--- config.mk ---
export PLATFORM = ihp-sg13g2
export DESIGN_NAME = imm_extend_pipe
export DESIGN_NICKNAME = d
export VERILOG_FILES = /design/src/rtl/extend_imm_pkg.sv /design/src/rtl/imm_skid_buf.sv /design/src/rtl/imm_extend_pipe.sv
export SDC_FILE = /design/constraint.sdc
export NUM_CORES = 1
export LEC_CHECK = 0
export ABC_AREA = 1
export BUFFER_PORTS_ARGS = -buffer_cell sg13g2_buf_2
export CAP_MARGIN = 5
export CORE_ASPECT_RATIO = 0.75
export CORE_MARGIN = 18
export CORE_UTILIZATION = 35
export DETAILED_ROUTE_END_ITERATION = 6
export GPL_TIMING_DRIVEN = 0
export SYNTH_ARGS = -nofsm -noshare
export SYNTH_HDL_FRONTEND = slang
export SYNTH_SLANG_ARGS = --single-unit
--- constraint.sdc ---
create_clock -name clk_i -period 1.1 [get_ports clk_i]
set_clock_uncertainty 0.15 [all_clocks]
set_input_delay 0.11 -clock clk_i [delete_from_list [all_inputs] [get_ports clk_i]]
set_output_delay 0.11 -clock clk_i [all_outputs]
set_load 0.01 [all_outputs]
--- src/rtl/extend_imm_pkg.sv ---
// Shared definitions for the decode->issue immediate generator.
// Contents: immediate format codes and the fixed instr[31:7] field width.
package extend_imm_pkg;

    localparam int unsigned IMM_FIELD_W = 25;

    // Format codes 3'b110 and 3'b111 are reserved and flagged as illegal.
    typedef enum logic [2:0] {
        IMM_I   = 3'd0,
        IMM_S   = 3'd1,
        IMM_B   = 3'd2,
        IMM_J   = 3'd3,
        IMM_U   = 3'd4,
        IMM_CSR = 3'd5
    } imm_type_t;

endpackage

--- src/rtl/imm_skid_buf.sv ---
// Generic 2-entry valid/ready skid buffer: a main register driving the outputs
// plus one skid register that catches the item accepted while main is stalled.
// Ports:
//   clk, rst       clock, synchronous active-high reset
//   flush          invalidate both entries; the input item this cycle is dropped
//   in_valid/in_ready/in_data     upstream handshake and payload
//   out_valid/out_ready/out_data  downstream handshake and payload
module imm_skid_buf #(
    parameter int unsigned W = 8
) (
    input  logic         clk,
    input  logic         rst,
    input  logic         flush,
    input  logic         in_valid,
    output logic         in_ready,
    input  logic [W-1:0] in_data,
    output logic         out_valid,
    input  logic         out_ready,
    output logic [W-1:0] out_data
);

    logic         main_valid_q;
    logic         skid_valid_q;
    logic [W-1:0] main_q;
    logic [W-1:0] skid_q;
    logic         accept;
    logic         main_free;

    // Ready depends only on skid occupancy, never on out_ready.
    assign in_ready  = !skid_valid_q && !rst;
    assign accept    = in_valid && in_ready;
    // Main can take a new item when empty or when its item leaves this cycle.
    assign main_free = !main_valid_q || out_ready;

    assign out_valid = main_valid_q;
    assign out_data  = main_q;

    // Storage update; flush wins over any handshake.
    always_ff @(posedge clk) begin
        if (rst) begin
            main_valid_q <= 1'b0;
            skid_valid_q <= 1'b0;
            main_q       <= '0;
            skid_q       <= '0;
        end else if (flush) begin
            main_valid_q <= 1'b0;
            skid_valid_q <= 1'b0;
        end else if (main_free) begin
            if (skid_valid_q) begin
                // Older skid item goes first; no accept possible this cycle.
                main_q       <= skid_q;
                main_valid_q <= 1'b1;
                skid_valid_q <= 1'b0;
            end else begin
                main_valid_q <= accept;
                if (accept) begin
                    main_q <= in_data;
                end
            end
        end else if (accept) begin
            skid_q       <= in_data;
            skid_valid_q <= 1'b1;
        end
    end

endmodule

--- src/rtl/imm_extend_pipe.sv ---
// Registered RISC-V immediate generator at the decode->issue boundary.
// Extends instr[31:7] to XLEN per format code, flags reserved codes, and
// carries a side-band tag through a 1-cycle valid/ready skid stage.
// Ports:
//   clk_i, rst_i, flush_i                      clock, sync reset, pipeline flush
//   in_valid_i, in_ready_o                     upstream handshake
//   imm_type_i, imm_i, tag_i                   format code, instr[31:7], tag
//   out_valid_o, out_ready_i                   downstream handshake
//   imm_ext_o, tag_o, illegal_o                extended immediate, tag, reserved-format flag
module imm_extend_pipe
    import extend_imm_pkg::*;
#(
    parameter int unsigned XLEN      = 64,
    parameter int unsigned IMM_WIDTH = 25,
    parameter int unsigned TAG_WIDTH = 6
) (
    input  logic                 clk_i,
    input  logic                 rst_i,
    input  logic                 flush_i,
    input  logic                 in_valid_i,
    output logic                 in_ready_o,
    input  logic [2:0]           imm_type_i,
    input  logic [IMM_WIDTH-1:0] imm_i,
    input  logic [TAG_WIDTH-1:0] tag_i,
    output logic                 out_valid_o,
    input  logic                 out_ready_i,
    output logic [XLEN-1:0]      imm_ext_o,
    output logic [TAG_WIDTH-1:0] tag_o,
    output logic                 illegal_o
);

    localparam int unsigned PAYLOAD_W = 1 + XLEN + TAG_WIDTH;

    if (XLEN != 32 && XLEN != 64) begin : g_bad_xlen
        $error("imm_extend_pipe: XLEN must be 32 or 64");
    end
    if (IMM_WIDTH != IMM_FIELD_W) begin : g_bad_imm_width
        $error("imm_extend_pipe: IMM_WIDTH must be 25");
    end

    logic [XLEN-1:0]      imm_ext_c;
    logic                 illegal_c;
    logic [PAYLOAD_W-1:0] in_payload;
    logic [PAYLOAD_W-1:0] out_payload;

    // Format mux; signed casts replicate imm_i[24] up to XLEN.
    always_comb begin
        imm_ext_c = '0;
        illegal_c = 1'b0;
        case (imm_type_i)
            IMM_I:   imm_ext_c = XLEN'($signed(imm_i[24:13]));
            IMM_S:   imm_ext_c = XLEN'($signed({imm_i[24:18], imm_i[4:0]}));
            IMM_B:   imm_ext_c = XLEN'($signed({imm_i[24], imm_i[0], imm_i[23:18],
                                                imm_i[4:1], 1'b0}));
            IMM_J:   imm_ext_c = XLEN'($signed({imm_i[24], imm_i[12:5], imm_i[13],
                                                imm_i[23:14], 1'b0}));
            IMM_U:   imm_ext_c = XLEN'($signed({imm_i[24:5], 12'b0}));
            IMM_CSR: imm_ext_c = XLEN'(imm_i[12:8]);
            default: illegal_c = 1'b1;
        endcase
    end

    assign in_payload = {illegal_c, imm_ext_c, tag_i};

    imm_skid_buf #(
        .W(PAYLOAD_W)
    ) u_skid (
        .clk      (clk_i),
        .rst      (rst_i),
        .flush    (flush_i),
        .in_valid (in_valid_i),
        .in_ready (in_ready_o),
        .in_data  (in_payload),
        .out_valid(out_valid_o),
        .out_ready(out_ready_i),
        .out_data (out_payload)
    );

    assign {illegal_o, imm_ext_o, tag_o} = out_payload;

endmodule

==> results.cfg <==
[synth]
syn-cell-area_mm2 = 0.00778
yosysSeqAreaShare_pct = 50.4
synthSimpleGateAreaFrac_pct = 17.7
synth_comb_area_leader = compound AO/OA/AOI/OAI gates
synth_xor_area_share_pct = 0
synth_area_per_cell_um2 = 15.0
synth_seq_cells = 80
yosysWarningCount = 1
synth_cells = 519
synthDistinctLibCells = 21
muxShareOfSynthArea_pct = 0
synth_compound_area_share_pct = 20.3

[global_routing]
first_global_vias = 4594
grt_pass1_wl_um = 32800
grt_use_total_pct = 8.67
grt.overflow.total = 0
grt_max_degree = 17
antenna_found_initial = 0

[sta]
fin_crit_sh_pct = 121
slew_violations = 0
grt_setup_unrepaired = yes
fin_ws_ps = -234
finalSetupViolCount = 92
tightest_slew_ps = 360
max_freq_ghz = 0.749
hold_ws_ps = -20.2
slew_headroom_pct = 85.7
hold_viol_final = 1
fanout_violations = 1
fin_crit_ps = 1330

[layout]
final_util_pct = 60.4
drive_gt1_share_pct = 32.2
syn_to_final_growth_pct = 66.4
diodes = 0
stdcell_count = 838
final_nets = 879

[clock_tree]
path_clk_slew_ps = 30
cts_buffers = 17
htree_levels = 4
cts.sinks = 80
cts_tree = done
clk_latency_ps = 300
cts-root-buf = buf_8
clock_path_buffers = 2

[critical_path]
crit_path_max_fanout = 8
rrSetupSlack_ps = -230
critPathCaptureType = flop
crit_required_ps = 1120
cp-endpoint = u_skid.out_data[9]
worstPathCellList = nor3_2 > nor2_2 > nor2_2 > buf_8 > buf_4 > buf_8 > buf_16 > buf_16 > o21ai_1 > a21oi_1
crit_path_top_delay_cell = dfrbpq_2
slowest_delay_ps = 210
startpoint_type = flop
r2r_end = u_skid.out_data[9]
arrival_ps = 1350
worstReg2RegStart = u_skid.skid_valid_q
reg2reg_depth = 10
crit_start = u_skid.skid_valid_q
critPathKind = reg2reg

[power]
comb_power_share_pct = 9.8
p_leak_nw = 674
p_sw_share_pct = 17.2
p_seq_share_pct = 51.0
ir_drop_v = 0.00915
clkPwrFrac_pct = 39.1
internal_power_mw = 6.60
p_sw_mw = 1.37
p_per_area_mw_per_mm2 = 616

[die]
start_util_pct = 36.3
tap_cells = 0
rows = 33
die_w_um = 208
core_mm2 = 0.0214
dieArea_mm2 = 0.0344
die_h_um = 165
pin_count = 112

[placed_design]
port_buffers = 110
gp_congestion = 0.499
dp.cells = 750
hpwl_um = 16400

[outcome]
violations = negative hold slack, max-fanout violations, negative setup slack
run_status = finished with violations

[detailed_routing]
wl_metal3_um = 9470
drt-wirelength-per-cell_um = 26.9
totalWireLength_um = 22500
via_per_inst = 5.40
wl_metal2_um = 12000
dr.pass1.iters = 4
antenna_left = 0
drt_iter0_markers = 293
drc = 0
vias = 4525
dr_wl_metal4_um = 969

[min_path]
hp-class = in2reg
holdPathStages = 4

[flow_run]
cap_violations = 0
flip-flops by register name, summed over array words and instances, names as in the netlist:
signal	cells
u_skid.out_valid	1
u_skid.skid_valid_q	1
u_skid.out_data	39
u_skid.skid_q	39
through the flow:
| stage | setup slack (ps) | total power, mW | cell area [µm²] | TNS, ps |
|---|---|---|---|---|
| 2_1_floorplan | 7.62 | 4.39 | 8350 | 0 |
| 3_3_place_gp | -138 | 4.63 | 9350 | -5680 |
| 3_5_place_dp | -717 | 4.66 | 9650 | -36950 |
| 4_1_cts | -213 | 7.96 | 12400 | -11620 |
| 5_1_grt | -307 | 8.21 | 12900 | -20780 |
| 6_report | -234 | 7.97 | 12900 | -14120 |
power groups by stage:
| stage | registers (mW) | logic, mW | clock network [mW] |
|---|---|---|---|
| after CTS | 4.06 | 0.728 | 3.17 |
| after floorplan | 4.11 | 0.281 | 0 |
| final | 4.07 | 0.782 | 3.12 |
| after global placement | 4.10 | 0.524 | 0 |
| after detailed placement | 4.10 | 0.559 | 0 |
| after global routing | 4.07 | 0.847 | 3.29 |
worst max-delay path: cells and delay by family (launching register included):
family	cells	cell delay, ps
AOI/OAI and AO/OA	2	160
and+or+nand+nor	3	300
buffers and inverters	5	380
DFF	1	210
cell usage after synthesis:
cell      number  area (µm²)
dfrbpq_1      80        3920
nand2b_1       2        18.1
and3_1         6        76.2
inv_8          1        18.1
buf_2          5        45.4
inv_1         32         174
nand2_1       46         334
inv_2          2        14.5
a21oi_1       94         853
tiehi          1        7.26
nor3_2        13         212
nand2_2        1        10.9
nor3_1        10        90.7
nand3_1       10        90.7
buf_8         10         236
buf_1         52         377
o21ai_1       80         726
nor2_2         3        32.7
nor2_1        63         457
buf_4          2        29.0
nor2b_1        6        54.4
worst min-delay path by stage:
| stage | from | endpoint |
|---|---|---|
| 3_5_place_dp | u_skid.skid_q[2] | u_skid.skid_q[2] |
| 5_1_grt | out_ready_i | u_skid.skid_valid_q |
| 4_1_cts | out_ready_i | u_skid.skid_valid_q |
| 2_1_floorplan | tag_i[5] | u_skid.skid_q[5] |
| 3_3_place_gp | u_skid.skid_q[2] | u_skid.skid_q[2] |
| 6_report | out_ready_i | u_skid.skid_valid_q |
cells in the final DEF, fill, tap and decap left out:
master	count
dfrbpq_2	2
buf_2	122
a21oi_1	65
inv_2	2
a21oi_2	29
inv_1	31
and3_1	6
buf_1	79
dlygate4sd3_1	35
nor3_2	21
nor3_1	2
nand2_1	46
inv_16	1
nand3_1	10
tiehi	80
dfrbpq_1	78
o21ai_1	80
buf_4	4
nor2_2	18
inv_4	1
nand2b_1	2
buf_16	48
nor2b_1	6
nand2_2	1
buf_8	21
nor2_1	48
logic make-up after synthesis:
logic type	count (synthesis)
compound gates	174
buf+inv	104
flops	80
other cells	1
simple gates	160
routing by layer:
| metal | share of wire, % | global-route usage (%) |
|---|---|---|
| Metal4 | 4.3 | 0.183 |
| Metal3 | 42 | 13.8 |
| Metal2 | 53 | 21.5 |
| Metal5 | 0.33 | 0 |
repair_timing:
action                     4_1_cts  5_1_grt
hold buffers                    35        1
setup endpoints to repair       92      111
setup buffers                   19       26
hold endpoints to repair        64        2
pin swaps                       44       25
resized for setup              161       51
cloned                           0        0
cell type report:
type | instances | area [µm²]
plain buffers | 64 | 958
tie cells | 80 | 581
clock buffers | 17 | 749
inverters | 35 | 229
multi-input cells | 334 | 3230
fillers | 1048 | 8500
flip-flops and latches | 80 | 3920
repair buffers | 228 | 3270
Note: power is estimated with default switching activity, not from simulation.
